<file path="src/rtl/wb_timer_pkg.sv">
// Shared constants and types for the Wishbone timer: bus widths, register
// offsets, CTRL/STATUS bit positions and the CTRL register layout.
package wb_timer_pkg;

    localparam int DATA_W     = 32;
    localparam int ADDR_W     = 15;
    localparam int SEL_W      = 12;
    localparam int PRESCALE_W = 16;
    localparam int STATUS_W   = 3;

    localparam logic [2:0] REG_CTRL    = 3'd0;
    localparam logic [2:0] REG_COUNT   = 3'd1;
    localparam logic [2:0] REG_COMPARE = 3'd2;
    localparam logic [2:0] REG_STATUS  = 3'd3;
    localparam logic [2:0] REG_CAPTURE = 3'd4;

    localparam int CTRL_EN         = 0;
    localparam int CTRL_AUTORELOAD = 1;
    localparam int CTRL_IE         = 2;
    localparam int CTRL_PRESCALE   = 16;

    localparam int ST_MATCH = 0;
    localparam int ST_OVF   = 1;
    localparam int ST_CAP   = 2;

    typedef struct packed {
        logic [PRESCALE_W-1:0] prescale;
        logic                  ie;
        logic                  autoreload;
        logic                  en;
    } ctrl_t;

    // Bits [15:3] have no storage and always read back as zero.
    function automatic logic [DATA_W-1:0] ctrl_to_word(input ctrl_t c);
        logic [DATA_W-1:0] w;
        w = '0;
        w[CTRL_EN]         = c.en;
        w[CTRL_AUTORELOAD] = c.autoreload;
        w[CTRL_IE]         = c.ie;
        w[CTRL_PRESCALE +: PRESCALE_W] = c.prescale;
        return w;
    endfunction

endpackage

</file>
<file path="src/rtl/wb_timer_prescale.sv">
// Prescaler: counts 0..prescale and ticks on the cycle the count equals
// prescale; held at zero while disabled or being cleared.
module wb_timer_prescale
    import wb_timer_pkg::*;
(
    input  logic                  clk,
    input  logic                  arst,
    input  logic [PRESCALE_W-1:0] prescale,
    input  logic                  enable,
    input  logic                  clear,
    output logic                  tick
);

    logic [PRESCALE_W-1:0] cnt_p1;

    assign tick = enable && (cnt_p1 == prescale);

    // prescale only changes through a CTRL write, which also clears the count,
    // so cnt_p1 can never be left above a newly lowered prescale.
    always_ff @(posedge clk or posedge arst) begin
        if (arst) begin
            cnt_p1 <= '0;
        end else if (clear || !enable || tick) begin
            cnt_p1 <= '0;
        end else begin
            cnt_p1 <= cnt_p1 + 1'b1;
        end
    end

endmodule

</file>
<file path="src/rtl/wb_timer.sv">
// Wishbone timer/counter with prescaler, compare match with optional
// auto-reload, overflow flag, input capture and a level interrupt.
module wb_timer
    import wb_timer_pkg::*;
#(
    parameter logic [SEL_W-1:0] BASE = '0
)
(
    input  logic              clk,
    input  logic              arst,
    input  logic [ADDR_W-1:0] adr_i,
    input  logic [DATA_W-1:0] dat_i,
    input  logic              we_i,
    input  logic              stb_i,
    output logic [DATA_W-1:0] dat_o,
    output logic              ack_o,
    input  logic              cap_i,
    output logic              irq
);

    ctrl_t                 ctrl;
    logic [DATA_W-1:0]     count;
    logic [DATA_W-1:0]     compare;
    logic [DATA_W-1:0]     capture;
    logic [STATUS_W-1:0]   status;
    logic                  cap_i_p1;

    logic                  sel;
    logic [2:0]            off;
    logic                  acc;
    logic                  wr;
    logic                  wr_ctrl;
    logic                  wr_count;
    logic                  wr_compare;
    logic                  wr_status;
    logic                  tick;
    logic                  hit;
    logic                  wrap;
    logic                  cap_evt;
    logic [STATUS_W-1:0]   status_set;
    logic [STATUS_W-1:0]   status_clr;
    logic [DATA_W-1:0]     count_nxt;
    logic [DATA_W-1:0]     rdata;

    assign sel = (adr_i[ADDR_W-1:3] == BASE);
    assign off = adr_i[2:0];

    // An access is taken on the cycle ack_o rises; a held strobe re-arms after it.
    assign acc        = stb_i & ~ack_o;
    assign wr         = acc & we_i & sel;
    assign wr_ctrl    = wr && (off == REG_CTRL);
    assign wr_count   = wr && (off == REG_COUNT);
    assign wr_compare = wr && (off == REG_COMPARE);
    assign wr_status  = wr && (off == REG_STATUS);

    wb_timer_prescale u_prescale (
        .clk      (clk),
        .arst     (arst),
        .prescale (ctrl.prescale),
        .enable   (ctrl.en),
        .clear    (wr_ctrl),
        .tick     (tick)
    );

    assign hit     = tick && (count == compare);
    assign wrap    = tick && !hit && (&count);
    assign cap_evt = cap_i & ~cap_i_p1;

    always_comb begin
        status_set           = '0;
        status_set[ST_MATCH] = hit;
        status_set[ST_OVF]   = wrap;
        status_set[ST_CAP]   = cap_evt;
        status_clr           = wr_status ? dat_i[STATUS_W-1:0] : '0;
    end

    // A bus write to COUNT takes priority over the tick update.
    always_comb begin
        count_nxt = count;
        if (wr_count) begin
            count_nxt = dat_i;
        end else if (hit) begin
            count_nxt = ctrl.autoreload ? '0 : count + 32'd1;
        end else if (tick) begin
            count_nxt = count + 32'd1;
        end
    end

    always_comb begin
        rdata = '0;
        case (off)
            REG_CTRL:    rdata = ctrl_to_word(ctrl);
            REG_COUNT:   rdata = count;
            REG_COMPARE: rdata = compare;
            REG_STATUS:  rdata = {{(DATA_W-STATUS_W){1'b0}}, status};
            REG_CAPTURE: rdata = capture;
            default:     rdata = '0;
        endcase
    end

    always_ff @(posedge clk or posedge arst) begin
        if (arst) begin
            ack_o    <= 1'b0;
            dat_o    <= '0;
            ctrl     <= '0;
            count    <= '0;
            compare  <= '0;
            capture  <= '0;
            status   <= '0;
            cap_i_p1 <= 1'b0;
            irq      <= 1'b0;
        end else begin
            ack_o <= acc;
            if (acc) begin
                dat_o <= sel ? rdata : '0;
            end
            if (wr_ctrl) begin
                ctrl.prescale   <= dat_i[CTRL_PRESCALE +: PRESCALE_W];
                ctrl.ie         <= dat_i[CTRL_IE];
                ctrl.autoreload <= dat_i[CTRL_AUTORELOAD];
                ctrl.en         <= dat_i[CTRL_EN];
            end
            if (wr_compare) begin
                compare <= dat_i;
            end
            count <= count_nxt;
            // Set beats a same-cycle write-1-to-clear.
            status <= (status & ~status_clr) | status_set;
            if (cap_evt) begin
                capture <= count;
            end
            cap_i_p1 <= cap_i;
            irq      <= ctrl.ie & (|status);
        end
    end

endmodule

</file>
<file path="config.mk">
export PLATFORM = ihp-sg13g2
export DESIGN_NAME = wb_timer
export DESIGN_NICKNAME = d
export VERILOG_FILES = /design/src/rtl/wb_timer_pkg.sv /design/src/rtl/wb_timer_prescale.sv /design/src/rtl/wb_timer.sv
export SDC_FILE = /design/constraint.sdc
export NUM_CORES = 1
export LEC_CHECK = 0
export BUFFER_PORTS_ARGS = -buffer_cell sg13g2_buf_4
export CORE_ASPECT_RATIO = 2
export CORE_MARGIN = 30
export CORE_UTILIZATION = 60
export CTS_BUF_LIST = sg13g2_buf_8
export DETAILED_ROUTE_END_ITERATION = 7
export HOLD_SLACK_MARGIN = 0.1
export PLACE_DENSITY_LB_ADDON = 0.08
export SYNTH_ARGS = -nofsm -noshare
export SYNTH_HDL_FRONTEND = slang
export SYNTH_HIERARCHICAL = 1
export SYNTH_SLANG_ARGS = --single-unit
</file>
<file path="constraint.sdc">
create_clock -name clk -period 3.8 [get_ports clk]
set_input_delay 0.19 -clock clk [delete_from_list [all_inputs] [get_ports clk]]
set_output_delay 0.19 -clock clk [all_outputs]
set_load 0.05 [all_outputs]
</file>
==> results of run 1 <==
==> layer usage <==
metal | global-route usage | part of all wire
Metal5 | 0 | 0.00049
Metal4 | 0.00844 | 0.098
Metal3 | 0.117 | 0.36
Metal2 | 0.277 | 0.54
==> registers in the layout, summed over array words and instances, names as in the netlist <==
| register | count |
|---|---|
| capture | 32 |
| compare | 32 |
| irq | 1 |
| u_prescale/cnt_p1 | 16 |
| ack_o | 1 |
| status | 3 |
| ctrl | 19 |
| count | 32 |
| dat_o | 32 |
| cap_i_p1 | 1 |
==> stage by stage <==
stage | setup WS [ns] | total power (µW) | cell area (µm²)
3_3_place_gp | 1.45 | 2500 | 17300
6_report | 1.28 | 3990 | 19000
5_1_grt | 1.07 | 4070 | 19000
4_1_cts | 1.31 | 3990 | 19000
3_5_place_dp | 1.31 | 2500 | 17300
2_1_floorplan | 0.796 | 2450 | 16400
==> final cells by class <==
class / count / area share
Clock buffer: 49 / 0.0609
Clock inverter: 9 / 0.00258
Inverter: 31 / 0.00909
Multi-Input combinational cell: 624 / 0.366
Sequential cell: 169 / 0.437
Timing Repair Buffer: 204 / 0.124
==> placed cells by master, fill, tap and decap left out, types with 3 or more instances in the layout <==
master	netlist	routed
or2_1	6	6
xnor2_1	38	38
mux2_1	61	61
nand2b_1	16	16
nor4_1	12	12
and2_1	12	12
nor2_1	44	44
a21o_1	26	26
nor4_2	5	5
buf_1	35	90
nor2b_1	9	9
nand2_1	70	70
o21ai_1	80	80
inv_1	29	38
a221oi_1	18	18
nor3_1	21	21
or3_1	7	7
a21oi_1	49	49
a22oi_1	62	62
nand3_1	19	19
dfrbpq_1	169	169
buf_8	20	49
and4_1	8	8
and3_1	5	5
nand4_1	25	25
dlygate4sd3_1	0	29
xor2_1	21	21
nor3_2	3	3
buf_4	6	85
==> cells by family (layout without fill, tap and decap cells) <==
family	count (synthesis)	in the layout
buffers and inverters	111	293
AND/OR/NAND/NOR	267	267
multiplexers	63	63
flip-flops	169	169
AO/OA/AOI/OAI	235	235
XOR/XNOR	59	59
==> where the power goes <==
group | switching, µW | internal, µW | total (µW)
Sequential | 5.09 | 2350 | 2360
Combinational | 78.0 | 66.7 | 145
Clock | 534 | 951 | 1480
Total | 617 | 3370 | 3990
==> timing repair <==
| item | CTS | global route |
|---|---|---|
| endpoints found under the setup margin | 0 | 0 |
| endpoints found under the hold margin | 72 | 0 |
| hold buffers | 29 | 0 |
==> worst max-delay path, cell delays in order (launching register included) <==
cell      delay, ns
dfrbpq_1       0.23
xnor2_1        0.14
nand4_1        0.19
nor4_2         0.18
and2_1         0.20
nand3_1        0.09
or4_1          0.25
nor4_2         0.29
buf_1          0.24
buf_1          0.21
o21ai_1        0.11
a221oi_1       0.19
a21oi_1        0.06
==> how the worst min path moves through the flow <==
stage               start          to  slack, ns  cells after the start
2_1_floorplan       cap_i    cap_i_p1       0.22                      0
3_3_place_gp   capture[2]  capture[2]       0.27                      2
3_5_place_dp    dat_o[10]   dat_o[10]       0.28                      2
4_1_cts         dat_i[30]   count[30]       0.11                      3
5_1_grt         dat_i[30]   count[30]       0.12                      3
6_report        dat_i[30]   count[30]       0.14                      3
==> run summary, run 1 <==
Metal4 routed WL: 3620 µm
P per Cell Area: 210 nW/µm²
Core Footprint: 26800 µm²
DRT Wirelength: 37100 µm
GRT overflow: 0
Yosys cell types: 34
Num CTS Buffers: 49
type of element capturing the critical path: register
number of setup violations in the final report: 0
Seq/Total Area, Yosys: 0.505
simple-gate share of the synthesized area: 0.151
# DRC: 0
Post-synth top cells: 169 x dfrbpq_1, 80 x o21ai_1, 70 x nand2_1, 62 x a22oi_1, 61 x mux2_1
non-filler cells, final: 1086
Metal3 routed WL: 13300 µm
Final ANT Viol Nets: 0
Reg area: 8280 µm²
average cell area after synthesis: 18.1 µm²
GPL Wtd Cong: 0.524
First-pass DRT Iterations: 5
first-pass GRT wire length: 55700 µm
Total Routing Usage GR: 0.0958
net count after synthesis: 956
cell row count: 61
fill count: 1201
largest fanout on the critical path: 8
initial core utilization: 0.612
mapped cell area: 16400 µm²
critical path required time: 3.98 ns
Syn Inst Count: 904
Final Max Slew Viols: 0
Final Cycle Share: 0.664
initial antenna violation count: 0
r2r startpoint: u_prescale/cnt_p1[10]
Yosys top cell by area: dfrbpq_1
vias in the first global route: 7547
ant diodes: 0
Max Cap Viol: 0
multi-input combinational cell area: 6950 µm²
Ys Warns: 4
compound-cell area share of the yosys netlist: 0.149
CP Launch Point: u_prescale/cnt_p1[10]
Tmin final: 2.52 ns
xor and xnor fraction of the mapped netlist area: 0.0523
die width: 177 µm
I/O Buffers: 85
largest net degree at the start of global routing: 17
Clk Latency, worst-skew pair: 0.31 ns
post-synth top area share: 0.505
flop2flop setup slack: 1.28 ns
share of cells above drive strength 1: 0.134
Clock Root Buffer: buf_8
FF-to-FF path depth: 12
sum of routed wire segments on Metal2: 20200 µm
vias per inst: 7.23
Final Skew: 0.0113 ns
Leak: 0.627 µW
max-fanout violation count: 1
setup_tns: 0 ns
routed len/inst: 34.1 µm
Critical Path End: count[29]
final core utilization: 0.708
htree depth: 5
# clock sinks: 169
Hold WC Path Type: primary input to register
Resize count post-CTS: 0
CP Data Arrival Time: 2.70 ns
Max Clock Freq: 396 MHz
Slew @ Worst Pin: 0.568 ns
dominant synthesized flop cell: dfrbpq_1
Post-CTS Setup Inserts: 0
worst reg2reg endpoint: count[29]
die area: 51900 µm²
Setup CP Type: register to register
hold slack final: 0.137 ns
mux share of post-synthesis cell area: 0.0722
Final HPWL DP: 29700 µm
Final nets: 1131
Final Hold Viols: 0
Via Count: 7857
crit start category: register
TAP cells: 0
area delta synth->final: 15.7%
Yosys reg bits: 169
synth top area cells: dfrbpq_1 51%, mux2_1 6.8%, o21ai_1 4.4%
RSZ-0062 raised after global routing: false
Die Y: 294 µm
CTS max path bufs: 3
dpl cells: 999
failing checks: fanout limit
Max IR drop VDD: 2.49 mV
dominant cell by count in the synthesized netlist: dfrbpq_1
DRT iter0 DRCs: 676
outcome: complete, but fails checks
Slew HR: 0.774
Top Ports: 86
CTS tree: built
combinational family with the most area after synthesis: simple AND/OR/NAND/NOR gates
clk slew on worst S/H paths: 0.03 ns
Note: power is estimated with default switching activity, not from simulation.
==> inputs of run 2 (changes only) <==
--- a/config.mk
+++ b/config.mk
@@ -8,7 +8,7 @@
 export BUFFER_PORTS_ARGS = -buffer_cell sg13g2_buf_4
 export CORE_ASPECT_RATIO = 2
 export CORE_MARGIN = 30
-export CORE_UTILIZATION = 60
+export CORE_UTILIZATION = 55
 export CTS_BUF_LIST = sg13g2_buf_8
 export DETAILED_ROUTE_END_ITERATION = 7
 export HOLD_SLACK_MARGIN = 0.1
==> constraint.sdc (replaced) <==
create_clock -name clk -period 2.3 [get_ports clk]
set_input_delay 0.115 -clock clk [delete_from_list [all_inputs] [get_ports clk]]
set_output_delay 0.115 -clock clk [all_outputs]
set_load 0.05 [all_outputs]
==> run 2 against run 1 <==
Compared with the run above:
- the flow still finishes with violations (fanout limit)
- via count grew 1.6%
- hold slack lost 0.010 ns
- die area increased by 6.6%
- register-to-register slack got worse by 1.1 ns
- highest routed layer unchanged
- global-route usage shrank 0.37 points
- critical path depth unchanged
- clock-buffer cell count is the same
- flip-flop and latch count unchanged
- setup slack got worse by 1.1 ns
- largest power group unchanged
- clock skew down 0.0050 ns
==> run summary, run 2 (synthesis results as in run 1) <==
slack of the critical path: 0.127 ns (was 1.28 ns)
GPL Wtd Cong: 0.539 (was 0.524)
DRT Wirelength: 38100 µm (was 37100 µm)
routed len/inst: 34.4 µm (was 34.1 µm)
max-fanout violation count: 1 (unchanged)
Top Ports: 86 (unchanged)
Final Max Slew Viols: 0 (unchanged)
Clock Root Buffer: buf_8 (unchanged)
CTS tree: built (unchanged)
Final Skew: 0.00632 ns (was 0.0113 ns)
clk slew on worst S/H paths: 0.03 ns (about the same)
Clk Latency, worst-skew pair: 0.31 ns (about the same)
DRT iter0 DRCs: 558 (was 676)
Max IR drop VDD: 4.85 mV (was 2.49 mV)
Final HPWL DP: 30700 µm (was 29700 µm)
CP Data Arrival Time: 2.35 ns (was 2.70 ns)
failing checks: fanout limit (unchanged)
Final ANT Viol Nets: 0 (unchanged)
vias in the first global route: 7784 (was 7547)
first-pass GRT wire length: 57700 µm (was 55700 µm)
area delta synth->final: 17.4% (was 15.7%)
crit start category: register (unchanged)
Num CTS Buffers: 49 (unchanged)
GRT overflow: 0 (unchanged)
Max Clock Freq: 460 MHz (was 396 MHz)
pre-CTS WS: 0.123 ns (was 1.31 ns)
commonest non-fill, non-tap cells in the layout: 169 x dfrbpq_1, 98 x buf_1, 88 x buf_4 (was 169 x dfrbpq_1, 90 x buf_1, 85 x buf_4)
most common cell after layout, fill and taps aside: dfrbpq_1 (unchanged)
I/O Buffers: 85 (unchanged)
Slew HR: 0.832 (was 0.774)
setup_tns: 0 ns (unchanged)
Via Count: 7983 (was 7857)
vias per inst: 7.20 (was 7.23)
largest net degree at the start of global routing: 17 (unchanged)
htree depth: 5 (unchanged)
largest fanout on the critical path: 8 (unchanged)
CTS max path bufs: 3 (unchanged)
# DRC: 0 (unchanged)
outcome: complete, but fails checks (unchanged)
cell row count: 64 (was 61)
Core Footprint: 29400 µm² (was 26800 µm²)
die area: 55400 µm² (was 51900 µm²)
share of cells above drive strength 1: 0.142 (was 0.134)
type of element capturing the critical path: register (unchanged)
initial antenna violation count: 0 (unchanged)
ant diodes: 0 (unchanged)
Max Cap Viol: 0 (unchanged)
# clock sinks: 169 (unchanged)
Final Hold Viols: 0 (unchanged)
First-pass DRT Iterations: 5 (unchanged)
Die Y: 304 µm (was 294 µm)
Setup CP Type: register to register (unchanged)
Metal3 routed WL: 14300 µm (was 13300 µm)
Final Cycle Share: 0.945 (was 0.664)
Metal4 routed WL: 3020 µm (was 3620 µm)
Slew @ Worst Pin: 0.421 ns (was 0.568 ns)
Hold WC Path Type: primary input to asynchronous set/reset pin (was primary input to register)
initial core utilization: 0.558 (was 0.612)
Final nets: 1154 (was 1131)
RSZ-0062 raised after global routing: false (unchanged)
TAP cells: 0 (unchanged)
die width: 182 µm (was 177 µm)
critical path required time: 2.48 ns (was 3.98 ns)
Total Routing Usage GR: 0.0920 (was 0.0958)
P per Cell Area: 344 nW/µm² (was 210 nW/µm²)
Tmin final: 2.17 ns (was 2.52 ns)
sum of routed wire segments on Metal2: 20800 µm (was 20200 µm)
number of setup violations in the final report: 0 (unchanged)
Leak: 0.770 µW (was 0.627 µW)
[run 2: changes by cell type in the layout (fill, tap and decap cells not counted), sizes merged]
cell         before  now
buf             224  242
dlygate4sd3      29   34
[run 2: cell type report]
class	instances	area [µm²]
clock buffer	49	1160
clock inverter	9	49.0
fill	1407	10100
inverter	31	174
multi-input combinational	624	6950
sequential	169	8280
timing repair buffer	227	2620
[run 2: critical path: stages, from the launching register on]
cell	delay (ns)
dfrbpq_1	0.24
xnor2_1	0.18
nand4_1	0.17
nor4_2	0.19
and2_1	0.15
nand3_1	0.08
or4_1	0.26
nor4_2	0.17
buf_2	0.18
buf_2	0.14
o21ai_1	0.08
a22oi_1	0.12
a21oi_1	0.09
[run 2: routing by layer]
layer / vias up / part of all wire / track usage
Metal5: - / 0.00010 / 0
Metal4: 4 / 0.079 / 0.00869
Metal3: 403 / 0.38 / 0.119
Metal2: 3802 / 0.54 / 0.256
Metal1: 3774 / - / -
[run 2: power breakdown]
part	internal (µW)	total (µW)	switching (µW)
logic	116	249	133
registers	3890	3900	8.46
clock network	1570	2470	896
[run 2: timing repair]
item | CTS | global route
hold buffers | 34 | 0
endpoints found under the hold margin | 85 | 0
setup buffers | 0 | 2
resized for setup | 0 | 0
setup endpoints to repair | 0 | 9
[run 2: through the flow]
step	instances	utilization	cell area (µm²)	total power, µW	hold WS (ns)
after CTS	1107	0.654	19200	6630	0.103
final	1109	0.655	19200	6610	0.126
after floorplan	904	-	16400	4030	0.147
after global placement	1015	0.594	17500	4140	0.213
after detailed placement	1015	0.594	17500	4140	0.213
after global routing	1109	0.655	19200	6770	0.106
[run 2: path summary, 6_finish.rpt]
kind / start / endpoint / slack (ns) / cells past startpoint
hold / removal: arst / u_prescale/cnt_p1[12] / 0.13 / 2
setup reg to reg: u_prescale/cnt_p1[4] / count[22] / 0.13 / 12
max in group asynchronous: arst / status[2] / 1.41 / 5
setup / recovery: u_prescale/cnt_p1[4] / count[22] / 0.13 / 12
min in group clk: adr_i[2] / dat_o[1] / 0.13 / 4
hold reg to reg: dat_o[9] / dat_o[9] / 0.28 / 2
==> inputs of run 3 (changes only) <==
--- a/config.mk
+++ b/config.mk
@@ -13,6 +13,7 @@
 export DETAILED_ROUTE_END_ITERATION = 7
 export HOLD_SLACK_MARGIN = 0.1
 export PLACE_DENSITY_LB_ADDON = 0.08
+export RECOVER_POWER = 50
 export SYNTH_ARGS = -nofsm -noshare
 export SYNTH_HDL_FRONTEND = slang
 export SYNTH_HIERARCHICAL = 1
==> run 3 against run 2 <==
Compared with the run above:
- the run still ends with fanout limit unresolved
- clock power barely moved
- non-clock buffer count did not move
- die area did not move
- setup slack improved by 0.024 ns
- hold slack got worse by 0.00075 ns
- maximum frequency rose by 1.1%
- clock skew barely moved
- wire length fell by 0.16%
- sequential share of layout area rose by 0.56 points
- first-iteration DRC count rose by 2.2%
- critical path type unchanged
- largest cell class unchanged
==> run summary, run 3 (synthesis results as in run 1) <==
die width: 182 µm (unchanged)
vias per inst: 7.19 (was 7.20)
Crit path largest cell delay: 0.26 ns (about the same)
Clk Latency, worst-skew pair: 0.31 ns (about the same)
failing checks: fanout limit (unchanged)
GRT overflow: 0 (unchanged)
slack of the critical path: 0.151 ns (was 0.127 ns)
buffers and inverters on the worst path: 2 (unchanged)
Core Footprint: 29400 µm² (unchanged)
CP Data Arrival Time: 2.33 ns (was 2.35 ns)
Top Ports: 86 (unchanged)
Num CTS Buffers: 49 (unchanged)
Final HPWL DP: 30700 µm (unchanged)
crit start category: register (unchanged)
I/O Buffers: 85 (unchanged)
initial core utilization: 0.558 (unchanged)
DRT Wirelength: 38100 µm (about the same)
final core utilization: 0.646 (was 0.655)
most common cell after layout, fill and taps aside: dfrbpq_1 (unchanged)
Leak: 0.776 µW (was 0.770 µW)
Final Hold Viols: 0 (unchanged)
TAP cells: 0 (unchanged)
Max IR drop VDD: 6.73 mV (was 4.85 mV)
pre-CTS WS: 0.123 ns (unchanged)
CTS tree: built (unchanged)
Critical Path Stages: 12 (unchanged)
Final Skew: 0.00606 ns (was 0.00632 ns)
first-pass GRT wire length: 57700 µm (unchanged)
share of cells above drive strength 1: 0.108 (was 0.142)
htree depth: 5 (unchanged)
Final nets: 1154 (unchanged)
Total Routing Usage GR: 0.0920 (unchanged)
Setup CP Type: register to register (unchanged)
outcome: complete, but fails checks (unchanged)
Final Max Slew Viols: 0 (unchanged)
# DRC: 0 (unchanged)
First-pass DRT Iterations: 4 (was 5)
Hold Crit Depth: 4
commonest non-fill, non-tap cells in the layout: 169 x dfrbpq_1, 132 x buf_1, 80 x o21ai_1 (was 169 x dfrbpq_1, 98 x buf_1, 88 x buf_4)
largest fanout on the critical path: 8 (unchanged)
Slew @ Worst Pin: 0.417 ns (was 0.421 ns)
max-fanout violation count: 1 (unchanged)
fill count: 1435 (was 1407)
largest net degree at the start of global routing: 17 (unchanged)
Clock Root Buffer: buf_8 (unchanged)
Die Y: 304 µm (unchanged)
Hold WC Path Type: primary input to register (was primary input to asynchronous set/reset pin)
initial antenna violation count: 0 (unchanged)
hold slack final: 0.126 ns (about the same)
DRT iter0 DRCs: 570 (was 558)
clk slew on worst S/H paths: 0.03 ns (about the same)
Slew HR: 0.834 (was 0.832)
Final ANT Viol Nets: 0 (unchanged)
Final Cycle Share: 0.934 (was 0.945)
GPL Wtd Cong: 0.539 (unchanged)
Critical Path, Cell by Cell: xnor2_1 -> nand4_1 -> nor4_2 -> and2_1 -> nand3_1 -> or4_1 -> nor4_2 -> buf_2 -> buf_2 -> o21ai_1 -> a22oi_1 -> a21oi_1 (unchanged)
P per Cell Area: 348 nW/µm² (was 344 nW/µm²)
CTS max path bufs: 3 (unchanged)
# clock sinks: 169 (unchanged)
ant diodes: 0 (unchanged)
die area: 55400 µm² (unchanged)
setup_tns: 0 ns (unchanged)
critical path required time: 2.48 ns (about the same)
Max Clock Freq: 465 MHz (was 460 MHz)
Max Cap Viol: 0 (unchanged)
vias in the first global route: 7784 (unchanged)
routed len/inst: 34.3 µm (was 34.4 µm)
cell family with the largest share of critical-path delay: simple AND/OR/NAND/NOR gates (unchanged)
Via Count: 7979 (was 7983)
cell row count: 64 (unchanged)
area delta synth->final: 15.8% (was 17.4%)
number of setup violations in the final report: 0 (unchanged)
FF-to-FF path depth: 12 (unchanged)
Tmin final: 2.15 ns (was 2.17 ns)
type of element capturing the critical path: register (unchanged)
RSZ-0062 raised after global routing: false (unchanged)
Worst path slowest cell: or4_1 (unchanged)
-- run 3: final timing paths --
path / from / to / slack, ns
max in group asynchronous: arst / status[2] / 1.16
worst min register to register: dat_o[9] / dat_o[9] / 0.28
worst max register to register: u_prescale/cnt_p1[4] / count[22] / 0.15
min in group asynchronous: arst / u_prescale/cnt_p1[12] / 0.27
worst max-delay path: u_prescale/cnt_p1[4] / count[22] / 0.15
worst min-delay path: adr_i[2] / dat_o[1] / 0.13
-- run 3: power by group --
part | total, µW | switching (µW) | internal, µW
Combinational | 248 | 133 | 115
Clock | 2470 | 894 | 1570
Sequential | 3900 | 8.49 | 3890
Total | 6610 | 1040 | 5570
-- run 3: final cells by class --
type                            instances  area, µm²  area share
Inverter                               31        172     0.00908
Sequential cell                       169       8280       0.436
Multi-Input combinational cell        624       6950       0.366
Clock inverter                          9       49.0     0.00258
Timing Repair Buffer                  227       2380       0.125
Clock buffer                           49       1160      0.0609
-- run 3: metal layers --
metal | routed length [µm] | share of wire | GRT usage
Metal3 | 14300 | 0.38 | 0.119
Metal5 | 2 | 0.000053 | 0
Metal2 | 20900 | 0.55 | 0.256
Metal4 | 2890 | 0.076 | 0.00869
-- run 3: worst reg2reg max path: stages (launching register included) --
cell and delay [ns]:
dfrbpq_1 0.24, xnor2_1 0.18, nand4_1 0.17, nor4_2 0.19, and2_1 0.15, nand3_1 0.08, or4_1 0.26, nor4_2 0.16
buf_2 0.18, buf_2 0.14, o21ai_1 0.08, a22oi_1 0.12, a21oi_1 0.09
-- run 3: timing repair --
item	4_1_cts	5_1_grt
endpoints found under the setup margin	0	9
setup buffers	0	2
endpoints found under the hold margin	85	0
resized for setup	0	0
hold buffers	34	0
-- run 3: metrics by stage --
stage / total power [µW] / cell area, µm² / instances
6_report: 6610 / 19000 / 1109
5_1_grt: 6770 / 19000 / 1109
4_1_cts: 6630 / 19200 / 1107
3_5_place_dp: 4140 / 17500 / 1015
3_3_place_gp: 4140 / 17500 / 1015
2_1_floorplan: 4030 / 16400 / 904
